<file path="config.mk">
export PLATFORM = asap7
export DESIGN_NAME = hmmm_core_flat
export DESIGN_NICKNAME = d
export VERILOG_FILES = /design/src/rtl/hmmm_core_if.sv /design/src/rtl/hmmm_core.sv /design/src/flat_wrapper.sv
export SDC_FILE = /design/constraint.sdc
export NUM_CORES = 1
export LEC_CHECK = 0
export ABC_AREA = 1
export BUFFER_PORTS_ARGS = -buffer_cell BUFx2_ASAP7_75t_R
export CORE_ASPECT_RATIO = 1.4
export CORE_UTILIZATION = 60
export CORNER = BC
export DETAILED_ROUTE_END_ITERATION = 12
export GPL_ROUTABILITY_DRIVEN = 0
export PLACE_DENSITY = 0.8
export SLEW_MARGIN = 10
export SYNTH_ARGS = -nofsm -noshare
export SYNTH_HDL_FRONTEND = slang
export SYNTH_SLANG_ARGS = --single-unit
export TNS_END_PERCENT = 5
</file>
<file path="constraint.sdc">
# times in ps, capacitances in fF
create_clock -name clk -period 730 [get_ports clk]
set_input_delay 36.5 -clock clk [delete_from_list [all_inputs] [get_ports clk]]
set_output_delay 36.5 -clock clk [all_outputs]
set_load 0.5 [all_outputs]
</file>
<file path="src/rtl/hmmm_core_if.sv">
`default_nettype none
// ============================================================================
// Module      : hmmm_core_if
// Description : Unified instruction/data memory port of the HMMM core.
//               The core drives request, direction, address and store data;
//               the memory returns read data and a ready strobe that
//               completes the current request.
// Revision    : 1.0 - initial release
// ============================================================================
interface hmmm_core_if #(
    parameter int DATA_W = 8,
    parameter int NREGS  = 8
);
    localparam int RA_W    = $clog2(NREGS);
    localparam int INSTR_W = 4 + RA_W + DATA_W;

    logic                mem_req;
    logic                mem_we;
    logic [DATA_W-1:0]   mem_adr;
    logic [DATA_W-1:0]   mem_wdata;
    logic [INSTR_W-1:0]  mem_rdata;
    logic                mem_ready;

    // Core side: issues requests, consumes read data and ready
    modport master (
        output mem_req,
        output mem_we,
        output mem_adr,
        output mem_wdata,
        input  mem_rdata,
        input  mem_ready
    );

    // Memory side: serves requests
    modport slave (
        input  mem_req,
        input  mem_we,
        input  mem_adr,
        input  mem_wdata,
        output mem_rdata,
        output mem_ready
    );
endinterface
`default_nettype wire

</file>
<file path="src/rtl/hmmm_core.sv">
`default_nettype none
// ============================================================================
// Module      : hmmm_core
// Description : Parametrised multi-cycle HMMM processor. One clock, FETCH /
//               EXEC / MEM / HALT sequencing over a single unified memory
//               port with a ready-based stall handshake. Retire strobe
//               instr_done pulses in the last cycle of every instruction.
//               Optional feature macro: HMMM_CORE_R0_ZERO_EN
//                 defined   -> register 0 reads as zero, writes discarded
//                 undefined -> register 0 is an ordinary register
// Revision    : 1.0 - initial release
// ============================================================================
module hmmm_core #(
    parameter int DATA_W = 8,
    parameter int NREGS  = 8
) (
    input  wire          clk,
    input  wire          reset_n,
    hmmm_core_if.master  mem,
    output logic         halted,
    output logic         instr_done
);

    localparam int RA_W    = $clog2(NREGS);
    localparam int INSTR_W = 4 + RA_W + DATA_W;

    localparam logic [DATA_W-1:0] c_one = {{(DATA_W-1){1'b0}}, 1'b1};

    // Opcodes (upper four instruction bits)
    localparam logic [3:0] c_op_halt   = 4'b0000;
    localparam logic [3:0] c_op_setn   = 4'b0001;
    localparam logic [3:0] c_op_storer = 4'b0010;
    localparam logic [3:0] c_op_loadr  = 4'b0011;
    localparam logic [3:0] c_op_copy   = 4'b0100;
    localparam logic [3:0] c_op_neg    = 4'b0101;
    localparam logic [3:0] c_op_add    = 4'b0110;
    localparam logic [3:0] c_op_sub    = 4'b0111;
    localparam logic [3:0] c_op_jeqzn  = 4'b1000;
    localparam logic [3:0] c_op_jneqzn = 4'b1001;
    localparam logic [3:0] c_op_jgtzn  = 4'b1010;
    localparam logic [3:0] c_op_jltzn  = 4'b1011;

    // Reject parameter sets the instruction format cannot encode
    generate
        if ((DATA_W < 4) || (NREGS < 2) || ((1 << RA_W) != NREGS) ||
            (DATA_W < 2 * RA_W)) begin : g_param_check
            $error("hmmm_core: illegal DATA_W/NREGS combination");
        end
    endgenerate

    typedef enum logic [1:0] {
        S_FETCH = 2'd0,
        S_EXEC  = 2'd1,
        S_MEM   = 2'd2,
        S_HALT  = 2'd3
    } state_t;

    state_t              r_state;
    state_t              w_state_nxt;

    logic [DATA_W-1:0]   r_pc;
    logic [INSTR_W-1:0]  r_ir;
    logic [DATA_W-1:0]   r_regs [NREGS];

    // Instruction fields
    logic [3:0]          w_funct;
    logic [RA_W-1:0]     w_rd;
    logic [DATA_W-1:0]   w_imm;
    logic [RA_W-1:0]     w_ra;
    logic [RA_W-1:0]     w_rb;

    // Register read ports
    logic [DATA_W-1:0]   w_rd_val;
    logic [DATA_W-1:0]   w_ra_val;
    logic [DATA_W-1:0]   w_rb_val;

    // Execute results
    logic                w_alu_we;
    logic [DATA_W-1:0]   w_alu_res;
    logic                w_taken;
    logic [DATA_W-1:0]   w_target;
    logic [DATA_W-1:0]   w_pc_inc;
    logic                w_is_halt;
    logic                w_is_mem;
    logic                w_is_load;
    logic                w_is_store;

    // Control from the FSM
    logic                w_req;
    logic                w_we;
    logic [DATA_W-1:0]   w_adr;
    logic [DATA_W-1:0]   w_wdata;
    logic                w_done;
    logic                w_ir_load;
    logic                w_pc_load;
    logic [DATA_W-1:0]   w_pc_nxt;
    logic                w_wr_en_raw;
    logic                w_wr_en;
    logic [DATA_W-1:0]   w_wr_data;

    assign w_funct = r_ir[INSTR_W-1 -: 4];
    assign w_rd    = r_ir[DATA_W +: RA_W];
    assign w_imm   = r_ir[DATA_W-1:0];
    assign w_ra    = w_imm[DATA_W-1 -: RA_W];
    assign w_rb    = w_imm[DATA_W-RA_W-1 -: RA_W];

    assign w_is_halt  = (w_funct == c_op_halt);
    assign w_is_store = (w_funct == c_op_storer);
    assign w_is_load  = (w_funct == c_op_loadr);
    assign w_is_mem   = w_is_store | w_is_load;

    // PC increment wraps naturally from all-ones to zero
    assign w_pc_inc = r_pc + c_one;

`ifdef HMMM_CORE_R0_ZERO_EN
    // Register 0 is hard-wired to zero: reads return 0, writes are dropped
    assign w_rd_val = (w_rd == '0) ? '0 : r_regs[w_rd];
    assign w_ra_val = (w_ra == '0) ? '0 : r_regs[w_ra];
    assign w_rb_val = (w_rb == '0) ? '0 : r_regs[w_rb];
    assign w_wr_en  = w_wr_en_raw & (w_rd != '0);
`else
    assign w_rd_val = r_regs[w_rd];
    assign w_ra_val = r_regs[w_ra];
    assign w_rb_val = r_regs[w_rb];
    assign w_wr_en  = w_wr_en_raw;
`endif

    // ALU: register-writing operations resolved in EXEC
    always_comb begin
        w_alu_we  = 1'b0;
        w_alu_res = '0;
        case (w_funct)
            c_op_setn: begin
                w_alu_we  = 1'b1;
                w_alu_res = w_imm;
            end
            c_op_copy: begin
                w_alu_we  = 1'b1;
                w_alu_res = w_rb_val;
            end
            c_op_neg: begin
                w_alu_we  = 1'b1;
                w_alu_res = '0 - w_rb_val;
            end
            c_op_add: begin
                w_alu_we  = 1'b1;
                w_alu_res = w_ra_val + w_rb_val;
            end
            c_op_sub: begin
                w_alu_we  = 1'b1;
                w_alu_res = w_ra_val - w_rb_val;
            end
            default: begin
                w_alu_we  = 1'b0;
                w_alu_res = '0;
            end
        endcase
    end

    // Branch resolution: condition is tested on R[rd], target is imm or R[rd]
    always_comb begin
        w_taken  = 1'b0;
        w_target = w_imm;
        case (w_funct)
            c_op_jeqzn:  w_taken = (w_rd_val == '0);
            c_op_jneqzn: w_taken = (w_rd_val != '0);
            c_op_jgtzn:  w_taken = ~w_rd_val[DATA_W-1] & (w_rd_val != '0);
            c_op_jltzn:  w_taken = w_rd_val[DATA_W-1];
            4'b1100, 4'b1101: w_taken = 1'b1;
            4'b1110, 4'b1111: begin
                w_taken  = 1'b1;
                w_target = w_rd_val;
            end
            default: w_taken = 1'b0;
        endcase
    end

    // State register
    always_ff @(posedge clk) begin
        if (!reset_n) begin
            r_state <= S_FETCH;
        end else begin
            r_state <= w_state_nxt;
        end
    end

    // Next-state logic and per-state control
    always_comb begin
        w_state_nxt = r_state;
        w_req       = 1'b0;
        w_we        = 1'b0;
        w_adr       = '0;
        w_wdata     = '0;
        w_done      = 1'b0;
        w_ir_load   = 1'b0;
        w_pc_load   = 1'b0;
        w_pc_nxt    = w_pc_inc;
        w_wr_en_raw = 1'b0;
        w_wr_data   = w_alu_res;
        case (r_state)
            S_FETCH: begin
                w_req = 1'b1;
                w_adr = r_pc;
                if (mem.mem_ready) begin
                    w_ir_load   = 1'b1;
                    w_state_nxt = S_EXEC;
                end
            end
            S_EXEC: begin
                if (w_is_halt) begin
                    w_done      = 1'b1;
                    w_state_nxt = S_HALT;
                end else if (w_is_mem) begin
                    w_state_nxt = S_MEM;
                end else begin
                    w_done      = 1'b1;
                    w_pc_load   = 1'b1;
                    w_wr_en_raw = w_alu_we;
                    if (w_taken) begin
                        w_pc_nxt = w_target;
                    end
                    w_state_nxt = S_FETCH;
                end
            end
            S_MEM: begin
                // Address and data come from registers that cannot change
                // until the access completes, so they hold across stalls
                w_req   = 1'b1;
                w_we    = w_is_store;
                w_adr   = w_rb_val;
                w_wdata = w_rd_val;
                if (mem.mem_ready) begin
                    w_done      = 1'b1;
                    w_pc_load   = 1'b1;
                    w_wr_en_raw = w_is_load;
                    w_wr_data   = mem.mem_rdata[DATA_W-1:0];
                    w_state_nxt = S_FETCH;
                end
            end
            S_HALT: begin
                w_state_nxt = S_HALT;
            end
            default: begin
                w_state_nxt = S_FETCH;
            end
        endcase
    end

    // PC and instruction register
    always_ff @(posedge clk) begin
        if (!reset_n) begin
            r_pc <= '0;
            r_ir <= '0;
        end else begin
            if (w_ir_load) begin
                r_ir <= mem.mem_rdata;
            end
            if (w_pc_load) begin
                r_pc <= w_pc_nxt;
            end
        end
    end

    // Register file: one write port, sources read before the write lands
    always_ff @(posedge clk) begin
        if (!reset_n) begin
            for (int i = 0; i < NREGS; i++) begin
                r_regs[i] <= '0;
            end
        end else if (w_wr_en) begin
            r_regs[w_rd] <= w_wr_data;
        end
    end

    // Outputs are forced quiet while reset is asserted, abandoning any request
    assign mem.mem_req   = reset_n & w_req;
    assign mem.mem_we    = reset_n & w_we;
    assign mem.mem_adr   = reset_n ? w_adr   : '0;
    assign mem.mem_wdata = reset_n ? w_wdata : '0;
    assign halted        = reset_n & (r_state == S_HALT);
    assign instr_done    = reset_n & w_done;

endmodule
`default_nettype wire

</file>
<file path="src/flat_wrapper.sv">
// flat-port wrapper written by rule: the top's interface ports become plain ports
module hmmm_core_flat 
#(
    parameter int DATA_W = 8,
    parameter int NREGS  = 8
)
  (clk, reset_n, halted, instr_done, mem_mem_req, mem_mem_we, mem_mem_adr, mem_mem_wdata, mem_mem_rdata, mem_mem_ready);
  hmmm_core_if #(.DATA_W(DATA_W), .NREGS(NREGS)) mem_i ();
  input  wire clk;
  input  wire reset_n;
  output logic halted;
  output logic instr_done;
  output wire logic [$bits(mem_i.mem_req)-1:0] mem_mem_req;
  output wire logic [$bits(mem_i.mem_we)-1:0] mem_mem_we;
  output wire logic [$bits(mem_i.mem_adr)-1:0] mem_mem_adr;
  output wire logic [$bits(mem_i.mem_wdata)-1:0] mem_mem_wdata;
  input wire logic [$bits(mem_i.mem_rdata)-1:0] mem_mem_rdata;
  input wire logic [$bits(mem_i.mem_ready)-1:0] mem_mem_ready;
  assign mem_mem_req = mem_i.mem_req;
  assign mem_mem_we = mem_i.mem_we;
  assign mem_mem_adr = mem_i.mem_adr;
  assign mem_mem_wdata = mem_i.mem_wdata;
  assign mem_i.mem_rdata = mem_mem_rdata;
  assign mem_i.mem_ready = mem_mem_ready;
  hmmm_core #(.DATA_W(DATA_W), .NREGS(NREGS)) u_core (.clk(clk), .reset_n(reset_n), .mem(mem_i), .halted(halted), .instr_done(instr_done));
endmodule
</file>
==> qor.yml, run 1 <==
finish:
  stdcell_area_sq_um: 115
  drive_above_1_share_pct: 19.8
  synthToLayoutAreaGrowth_pct: 2.94
  final_common_cell: "AO21x1"
  multiInputGateArea_sq_um: 72.2
  diodes: 0
  final_cells: 1076
  area.sequential_sq_um: 28.6
  layout_common_cells: "195 x AO21x1, 98 x INVx1, 98 x DFFHQNx1"
  nets: 973
  nFillCells: 1049
clock_tree:
  postCtsSetupBuffers: 0
  clock_latency_ps: 53
  cts_sinks: 98
  path_clk_slew_ps: 28
  cts_buffer_depth: 2
  htreeDepth: 3
  cts_resized: 0
  cts_tree: "done"
  ctsHoldBuffers: 0
  cts_buffers: 9
  cts_root_buffer: "BUFx4"
critical_path:
  path_max_fanout: 31
  cp-start-kind: "register"
  crit_slowest_cell: "INVx1"
  rr_worst_depth: 16
  cpMostUsedCell: "AO21x1"
  critPathMaxStageDelay_ps: 104
  rrSetupSlack_ps: 235
  critPathTopFamily: "compound AO/OA/AOI/OAI gates"
  r2r_end: "u_core.r_regs[0][5]"
  crit_buf_inv: 3
  path_class: "register to register"
  cp_cell_sequence: "INVx1 -> AO21x1 -> AO21x1 -> AO21x1 -> NAND2x1 -> AO21x1 -> FAx1 -> INVx1 -> FAx1 -> INVx1 -> OAI21x1 -> AOI21x1 -> XOR2x1 -> NOR2x1 -> OAI22x1 -> OAI21x1"
  endpoint_kind: "register"
  crit_arrival_ps: 543
  critical_path_required_ps: 778
timing:
  setup_viol: 0
  finalCritPeriodShare_pct: 67.9
  worstMarginPinSlew_ps: 196
  min_period_ps: 495
  slew_viol_final: 0
  fin_ws_ps: 235
  tns_ps: 0
  hold_ws_ps: 7.55
  max_freq_mhz: 2020
  hold_viol_final: 0
  finClkSkew_ps: 6.33
  slew_headroom_pct: 38.8
  rsz0062_at_grt: "no"
detailed_routing:
  wl_microns: 2680
  num_vias: 8585
  dr.pass1.iters: 4
  drt-initial-drc-count: 153
  drc_errors: 0
  drtAntennaViolNets: 0
  viasPerCell: 7.98
  wl_per_cell_microns: 2.49
logic_synthesis:
  yosysTopAreaCell: "DFFHQNx1"
  synthCells: 965
  ys_top_cells_by_area: "DFFHQNx1 26%, AO21x1 15%, OAI21x1 7.7%, AOI21x1 7.3%, NAND2x1 5.3%"
  ys_seq_area_share_pct: 25.6
  synth_fp_nets: 985
  ys_types: 36
  synth_top_area_share_pct: 25.6
  yosysWarnings: 1
  syn_area_sq_um: 111
  avgSynthCellArea_sq_um: 0.116
  async_flop_share_pct: 0
  synth_top_flop_cell: "DFFHQNx1"
  synth.ff_latch_count: 98
place:
  dpl_cell_area_sq_um: 112
  place_inst: 1060
  pre_cts_ws_ps: 243
  place_hpwl_microns: 2030
  place.port_buffers: 37
global_route:
  grt_max_degree: 46
  grt_use_total_pct: 13.3
  overflow: 0
  grt_pass1_vias: 7541
  grt_pass1_wl_microns: 4050
die:
  die_w_microns: 13.5
  rows: 59
  start_util_pct: 61.1
  die_h_microns: 18.1
  die_area_sq_um: 245
  core_sq_um: 182
  ios: 38
power:
  power.internal_mw: 0.366
  p_leak_nw: 71.1
  sw_frac_of_total_pct: 40.4
  vdd_drop_max_mv: 1.66
  seqPwrFrac_pct: 37.8
  power_density_mw_per_mm2: 5350
  p_sw_mw: 0.248
  pwr-share-comb_pct: 39.1
  clkPwrFrac_pct: 23.1
outcome:
  status: "complete, no violations"
job:
  cap_viol_max_count: 0
min_path:
  hp-class: "primary input to register"
  hold_end: "u_core.r_state[0]"
  whs_path_depth: 3
  holdCritStartpoint: "mem_mem_ready"
registers in the layout, summed over array words and instances, names as in the netlist, named ones only:
name	cells
u_core.r_regs	64
u_core.r_pc	8
u_core.r_state	2
u_core.r_ir	15
power by group through the flow:
| stage | Clock, mW | Combinational [mW] | Sequential (mW) |
|---|---|---|---|
| 3_5_place_dp | 0 | 0.237 | 0.240 |
| 4_1_cts | 0.141 | 0.238 | 0.232 |
| 6_report | 0.142 | 0.240 | 0.232 |
| 3_3_place_gp | 0 | 0.236 | 0.240 |
| 5_1_grt | 0.146 | 0.248 | 0.233 |
| 2_1_floorplan | 0 | 0.232 | 0.230 |
worst max-delay path by stage:
stage,from,slack [ps],end,depth (start not counted)
2_1_floorplan,register,369,u_core.r_regs[0][5],19
3_3_place_gp,register,244,u_core.r_regs[1][5],16
3_5_place_dp,register,243,u_core.r_regs[5][5],16
4_1_cts,register,245,u_core.r_regs[7][5],16
5_1_grt,register,223,u_core.r_regs[7][5],16
6_report,register,235,u_core.r_regs[0][5],16
Yosys cell counts, types with 4 or more instances:
cell,number
AND2x2,22
AND3x1,15
AO21x1,195
AO32x1,12
AOI211x1,4
AOI21x1,70
BUFx2,47
BUFx3,5
BUFx6f,7
DFFHQNx1,98
INVx1,98
INVx2,9
NAND2x1,67
NAND2x2,15
NAND3x1,8
NOR2x1,64
NOR2x2,7
OA211x2,18
OA21x2,18
OAI21x1,74
OAI22x1,34
OR2x2,31
OR3x1,9
OR4x1,9
XOR2x2,11
tightest hold or removal path, delay by kind of cell:
kind                   cells  cell delay (ps)
buffers and inverters      1               13
and+or+nand+nor            1               12
AOI/OAI and AO/OA          1               14
stage by stage:
stage          utilization [%]  total power [mW]
3_3_place_gp              61.5             0.476
2_1_floorplan                -             0.462
6_report                  62.9             0.614
3_5_place_dp              61.5             0.477
5_1_grt                   62.9             0.627
4_1_cts                   62.9             0.611
cell families after synthesis:
kind of cell	share of synthesized area, %
flip-flops	25.6
AO/OA/AOI/OAI	41.3
XOR/XNOR	1.74
buffers and inverters	9.56
AND/OR/NAND/NOR	21.4
adder cells (fa/ha/maj)	0.366
layer usage:
layer | routed length [microns] | vias to the layer above | share of wire [%] | global-route usage, %
M1 | - | 3278 | - | -
M2 | 861 | 4736 | 32 | 26.7
M3 | 1530 | 514 | 57 | 32.3
M4 | 225 | 55 | 8.4 | 1.78
M5 | 60 | 2 | 2.2 | 2.69
M6 | 0 | 0 | 0 | 0
M7 | 0 | - | 0 | 0
final cells by class:
| type | instances | share of cell area [%] |
|---|---|---|
| inverters | 109 | 4.35 |
| repair buffers | 39 | 2.50 |
| multi-input cells | 696 | 63.0 |
| clock buffers | 11 | 1.28 |
| flip-flops and latches | 98 | 24.9 |
| clock inverters | 5 | 1.02 |
| well taps | 118 | 3.00 |
No activity file was read; power rests on OpenSTA's default activity.
==> run 2, diff against run 1 <==
==> constraint.sdc (replaced) <==
# times in ps, capacitances in fF
create_clock -name clk -period 460 [get_ports clk]
set_input_delay 23 -clock clk [delete_from_list [all_inputs] [get_ports clk]]
set_output_delay 23 -clock clk [all_outputs]
set_load 0.5 [all_outputs]
==> run 2 against run 1 <==
Net effect: worst hold slack got worse by 3.2 ps; clock skew down 2.0 ps; die area unchanged; power up 51%; wire length decreased by 2.0%; sequential power increased by 54%; clock power grew 25%; register-to-register slack worse by 200 ps; global-route usage is 0.11 points lower; non-clock buffer count rose by 21; largest power group unchanged.
==> qor.yml, run 2 (same netlist as run 1, synthesis figures left out) <==
critical_path:
  path_class: "register to register"  # unchanged
  critPathMaxStageDelay_ps: 66  # was 104 ps
  critPathTopFamily: "compound AO/OA/AOI/OAI gates"  # unchanged
  rr_worst_depth: 18  # was 16
  path_depth: 18  # was 16
  cpMostUsedCell: "NOR2x1"  # was AO21x1
  r2r_end: "u_core.r_regs[7][5]"  # was u_core.r_regs[0][5]
  rrSetupSlack_ps: 39  # was 235 ps
  path_max_fanout: 34  # was 31
  crit_slowest_cell: "DFFHQNx1"  # was INVx1
  cp-start-kind: "register"  # unchanged
  endpoint_kind: "register"  # unchanged
  crit_arrival_ps: 460  # was 543 ps
  critical_path_required_ps: 499  # was 778 ps
  endpoint: "u_core.r_regs[7][5]"  # was u_core.r_regs[0][5]
  crit_buf_inv: 3  # unchanged
  cp_cell_sequence: "BUFx6f -> NOR2x1 -> OAI21x1 -> AOI21x1 -> NOR2x1 -> XOR2x2 -> NOR2x1 -> AO21x1 -> FAx1 -> INVx1 -> FAx1 -> INVx1 -> OAI21x1 -> AOI21x1 -> XOR2x1 -> NOR2x1 -> OAI22x1 -> OAI21x1"  # was INVx1 -> AO21x1 -> AO21x1 -> AO21x1 -> NAND2x1 -> AO21x1 -> FAx1 -> INVx1 -> FAx1 -> INVx1 -> OAI21x1 -> AOI21x1 -> XOR2x1 -> NOR2x1 -> OAI22x1 -> OAI21x1
power:
  pwr-share-comb_pct: 42.6  # was 39.1%
  sw_frac_of_total_pct: 40.8  # was 40.4%
  power.internal_mw: 0.551  # was 0.366 mW
  seqPwrFrac_pct: 38.3  # was 37.8%
  p_leak_nw: 73.1  # was 71.1 nW
  vdd_drop_max_mv: 2.45  # was 1.66 mV
  power_density_mw_per_mm2: 8030  # was 5350 mW/mm^2
  clkPwrFrac_pct: 19.1  # was 23.1%
  p_sw_mw: 0.380  # was 0.248 mW
timing:
  max_freq_mhz: 2380  # was 2020 MHz
  worstMarginPinSlew_ps: 177  # was 196 ps
  slew_headroom_pct: 44.6  # was 38.8%
  rsz0062_at_grt: "no"  # unchanged
  min_period_ps: 421  # was 495 ps
  finClkSkew_ps: 4.34  # was 6.33 ps
  setup_viol: 0  # unchanged
  hold_viol_final: 0  # unchanged
  slew_viol_final: 0  # unchanged
  tns_ps: 0  # unchanged
  finalCritPeriodShare_pct: 91.5  # was 67.9%
clock_tree:
  htreeDepth: 3  # unchanged
  path_clk_slew_ps: 23  # was 28 ps
  clock_latency_ps: 52  # was 53 ps
  cts_buffers: 9  # unchanged
  cts_resized: 0  # unchanged
  cts_tree: "done"  # unchanged
  cts_buffer_depth: 2  # unchanged
  cts_sinks: 98  # unchanged
  cts_root_buffer: "BUFx4"  # unchanged
finish:
  stdcell_area_sq_um: 116  # was 115 sq um
  multiInputGateArea_sq_um: 72.2  # unchanged
  reg.largest.list: "u_core.r_regs (64), u_core.r_ir (15), u_core.r_pc (8)"  # unchanged
  drive_above_1_share_pct: 21.6  # was 19.8%
  layout_common_cells: "195 x AO21x1, 98 x INVx1, 98 x DFFHQNx1"  # unchanged
  largest_reg_flops: 64  # unchanged
  synthToLayoutAreaGrowth_pct: 3.99  # was 2.94%
  area.sequential_sq_um: 28.6  # unchanged
  diodes: 0  # unchanged
  largest-register: "u_core.r_regs"  # unchanged
  final_common_cell: "AO21x1"  # unchanged
  nFillCells: 1041  # was 1049
  nets: 994  # was 973
die:
  die_area_sq_um: 245  # unchanged
  core_sq_um: 182  # unchanged
  die_w_microns: 13.5  # unchanged
  ios: 38  # unchanged
  die_h_microns: 18.1  # unchanged
  start_util_pct: 61.1  # unchanged
  rows: 59  # unchanged
detailed_routing:
  drc_errors: 0  # unchanged
  dr.pass1.iters: 4  # unchanged
  wl_microns: 2630  # was 2680 microns
  num_vias: 8563  # was 8585
  wl_per_cell_microns: 2.39  # was 2.49 microns
  drtAntennaViolNets: 0  # unchanged
  drt-initial-drc-count: 195  # was 153
  viasPerCell: 7.81  # was 7.98
global_route:
  grt_use_total_pct: 13.2  # was 13.3%
  overflow: 0  # unchanged
  grt_max_degree: 40  # was 46
  grt_pass1_wl_microns: 4030  # was 4050 microns
  grt_pass1_vias: 7787  # was 7541
place:
  dpl_cell_area_sq_um: 114  # was 112 sq um
  place.port_buffers: 37  # unchanged
  place_hpwl_microns: 2060  # was 2030 microns
min_path:
  hp-class: "primary input to register"  # unchanged
outcome:
  status: "complete, no violations"  # unchanged
job:
  cap_viol_max_count: 0  # unchanged
run 2: cell types whose count changed in the layout (fill, tap and decap cells not counted), sizes merged:
cell	previous run	this run
CKINVDC	3	2
BUF	50	71
INV	111	112
run 2: how the worst min path moves through the flow:
stage / cells after the start / end / slack, ps / from
6_report: 4 / u_core.r_ir[1] / 4 / mem_mem_rdata[1]
5_1_grt: 4 / u_core.r_ir[1] / 3 / mem_mem_rdata[1]
4_1_cts: 4 / u_core.r_ir[1] / 3 / mem_mem_rdata[1]
3_5_place_dp: 1 / u_core.r_regs[1][2] / 43 / u_core.r_regs[1][2]
3_3_place_gp: 1 / u_core.r_regs[1][2] / 42 / u_core.r_regs[1][2]
2_1_floorplan: 2 / u_core.r_state[0] / 37 / mem_mem_ready
run 2: area by class of cell:
cell class / count / share of cell area [%]
multi-input combinational: 696 / 62.3
sequential: 98 / 24.7
inverter: 109 / 4.30
timing repair buffer: 60 / 4.10
tap: 118 / 2.97
clock buffer: 11 / 0.918
clock inverter: 5 / 0.742
run 2: tightest hold or removal path, cell delays in order:
cell and delay (ps):
BUFx2 10, INVx1 7, NAND2x1 6, OA211x2 23
run 2: repair_timing:
item                                   4_1_cts  5_1_grt
setup buffers                                0        0
hold buffers                                 1        0
endpoints found under the hold margin        1        0
run 2: stage by stage:
stage               hold WS (ps)  total power, mW  cells  util, %  setup WS [ps]
floorplan                   36.9            0.732    965        -           98.5
global placement            42.3            0.759   1080     62.5           53.3
detailed placement          42.6            0.762   1080     62.5           48.6
CTS                         3.09            0.929   1097     63.6           42.1
global route                3.15            0.954   1097     63.6           23.7
finish                      4.30            0.931   1097     63.6           39.1
run 2: power groups by stage:
stage	combinational, mW	clock [mW]	sequential [mW]
detailed placement	0.393	0	0.370
CTS	0.394	0.179	0.356
floorplan	0.368	0	0.364
global route	0.410	0.186	0.358
global placement	0.390	0	0.369
finish	0.397	0.178	0.357
run 2: routing by layer:
layer  global-route usage [%]  vias to the layer above  routed length (microns)
M1                          -                     3319                        -
M6                          0                        0                        0
M7                          0                        -                        0
M4                       1.97                       72                      219
M3                       31.5                      512                     1490
M2                       26.5                     4658                      843
M5                       3.22                        2                       70
==> run 3, diff against run 2 <==
--- a/config.mk
+++ b/config.mk
@@ -13,6 +13,7 @@
 export DETAILED_ROUTE_END_ITERATION = 12
 export GPL_ROUTABILITY_DRIVEN = 0
 export PLACE_DENSITY = 0.8
+export RECOVER_POWER = 50
 export SLEW_MARGIN = 10
 export SYNTH_ARGS = -nofsm -noshare
 export SYNTH_HDL_FRONTEND = slang
==> run 3 against run 2 <==
Net effect: clock skew down 0.26 ps; power down 0.12%; worst setup slack worse by 7.7 ps; die area unchanged; sequential power about the same; core utilization down 0.17 points; combinational power about the same; non-clock buffer count unchanged; flip-flop and latch count unchanged; wire length about the same; final area down 0.26%.
==> qor.yml, run 3 (same netlist as run 1, synthesis figures left out) <==
clock_tree:
  cts_buffers: 9  # unchanged
  path_clk_slew_ps: 23  # about the same
  htreeDepth: 3  # unchanged
  clock_latency_ps: 52  # about the same
  cts_buffer_depth: 2  # unchanged
  cts_root_buffer: "BUFx4"  # unchanged
  cts_sinks: 98  # unchanged
  postCtsSetupBuffers: 0  # unchanged
  cts_tree: "done"  # unchanged
detailed_routing:
  num_vias: 8560  # was 8563
  dr_wl_m4_microns: 219  # unchanged
  wl_m3_microns: 1490  # about the same
  drt-m2-wl_microns: 844  # was 843 microns
  drtAntennaViolNets: 0  # unchanged
  wl_per_cell_microns: 2.39  # about the same
  drt-initial-drc-count: 187  # was 195
  dr.pass1.iters: 5  # was 4
  wl_microns: 2620  # was 2630 microns
  viasPerCell: 7.80  # was 7.81
  drc_errors: 0  # unchanged
finish:
  nets: 994  # unchanged
  diodes: 0  # unchanged
  largest-register: "u_core.r_regs"  # unchanged
  layout_common_cells: "195 x AO21x1, 100 x INVx1, 98 x DFFHQNx1"  # was 195 x AO21x1, 98 x INVx1, 98 x DFFHQNx1
  synthToLayoutAreaGrowth_pct: 3.71  # was 3.99%
  utilization_pct: 63.4  # was 63.6%
  drive_above_1_share_pct: 20.9  # was 21.6%
  reg.largest.list: "u_core.r_regs (64), u_core.r_ir (15), u_core.r_pc (8)"  # unchanged
  largest_reg_flops: 64  # unchanged
  stdcell_area_sq_um: 116  # about the same
  final_common_cell: "AO21x1"  # unchanged
global_route:
  grt_pass1_wl_microns: 4030  # unchanged
  grt_max_degree: 40  # unchanged
  overflow: 0  # unchanged
  grt_use_total_pct: 13.2  # unchanged
  grt_pass1_vias: 7787  # unchanged
critical_path:
  path_class: "register to register"  # unchanged
  critical_path_required_ps: 500  # was 499 ps
  rr_worst_depth: 15  # was 18
  endpoint_kind: "register"  # unchanged
  path_max_fanout: 14  # was 34
  cp-start-kind: "register"  # unchanged
  r2r_end: "u_core.r_regs[6][4]"  # was u_core.r_regs[7][5]
  endpoint: "u_core.r_regs[6][4]"  # was u_core.r_regs[7][5]
  rrSetupSlack_ps: 31  # was 39 ps
  crit_arrival_ps: 468  # was 460 ps
die:
  ios: 38  # unchanged
  die_area_sq_um: 245  # unchanged
  rows: 59  # unchanged
  start_util_pct: 61.1  # unchanged
  die_w_microns: 13.5  # unchanged
  die_h_microns: 18.1  # unchanged
  core_sq_um: 182  # unchanged
timing:
  slew_viol_final: 0  # unchanged
  slew_headroom_pct: 44.8  # was 44.6%
  hold_viol_final: 0  # unchanged
  fin_ws_ps: 31.4  # was 39.1 ps
  rsz0062_at_grt: "no"  # unchanged
  min_period_ps: 429  # was 421 ps
  setup_viol: 0  # unchanged
  tns_ps: 0  # unchanged
  finClkSkew_ps: 4.08  # was 4.34 ps
  worstMarginPinSlew_ps: 177  # about the same
  hold_ws_ps: 3.82  # was 4.30 ps
  max_freq_mhz: 2330  # was 2380 MHz
  finalCritPeriodShare_pct: 93.2  # was 91.5%
power:
  p_leak_nw: 72.8  # was 73.1 nW
  power_density_mw_per_mm2: 8040  # was 8030 mW/mm^2
  vdd_drop_max_mv: 2.46  # was 2.45 mV
place:
  place_hpwl_microns: 2060  # unchanged
  place.port_buffers: 37  # unchanged
  pre_cts_ws_ps: 48.6  # unchanged
  dpl_cell_area_sq_um: 114  # unchanged
job:
  cap_viol_max_count: 0  # unchanged
min_path:
  hp-class: "primary input to register"  # unchanged
outcome:
  status: "complete, no violations"  # unchanged
==> run 3: per-layer routing <==
| metal | share of wire (%) | vias up | GRT usage [%] |
|---|---|---|---|
| M1 | - | 3319 | - |
| M2 | 32 | 4643 | 26.5 |
| M3 | 57 | 528 | 31.5 |
| M4 | 8.3 | 68 | 1.97 |
| M5 | 2.5 | 2 | 3.22 |
| M6 | 0 | 0 | 0 |
| M7 | 0 | - | 0 |
==> run 3: metrics by stage <==
stage	std cells	total power, mW
after floorplan	965	0.732
after global placement	1080	0.759
after detailed placement	1080	0.762
after CTS	1097	0.929
after global routing	1097	0.953
final	1097	0.930
==> run 3: worst min path at each step <==
stage	startpoint	end	slack [ps]	cells past startpoint
4_1_cts	mem_mem_rdata[1]	u_core.r_ir[1]	3	4
5_1_grt	mem_mem_rdata[1]	u_core.r_ir[1]	3	4
3_3_place_gp	u_core.r_regs[1][2]	u_core.r_regs[1][2]	42	1
2_1_floorplan	mem_mem_ready	u_core.r_state[0]	37	2
6_report	mem_mem_rdata[1]	u_core.r_ir[1]	4	4
3_5_place_dp	u_core.r_regs[1][2]	u_core.r_regs[1][2]	43	1
==> run 3: cell type report <==
| class | instances | area (sq um) |
|---|---|---|
| Clock inverter | 5 | 0.860 |
| Clock buffer | 11 | 1.06 |
| Multi-Input combinational cell | 696 | 72.0 |
| Sequential cell | 98 | 28.6 |
| Fill cell | 1049 | 66.7 |
| Tap cell | 118 | 3.44 |
| Timing Repair Buffer | 60 | 4.72 |
| Inverter | 109 | 4.94 |
==> run 3: repair_timing <==
item / in CTS / in global routing
gates resized for setup: 0 / 0
hold buffers: 1 / 0
endpoints found under the hold margin: 1 / 0
==> run 3: power breakdown <==
group	internal (mW)	leakage [nW]	switching, mW
sequential	0.340	16.1	0.0161
combinational	0.150	55.6	0.246
clock	0.0603	1.11	0.118
total	0.550	72.8	0.379
==> run 3: worst max-delay path: stages (launching register included) <==
cell	delay [ps]
DFFHQNx1	71
INVx1	77
OAI21x1	20
NOR2x1	12
OAI21x1	8
NAND2x1	22
NOR2x2	19
NAND2x2	25
NOR2x2	13
OAI21x1	16
NAND3x1	18
NAND2x2	17
OA21x2	19
OAI21x1	8
AO22x1	43
OAI21x1	16
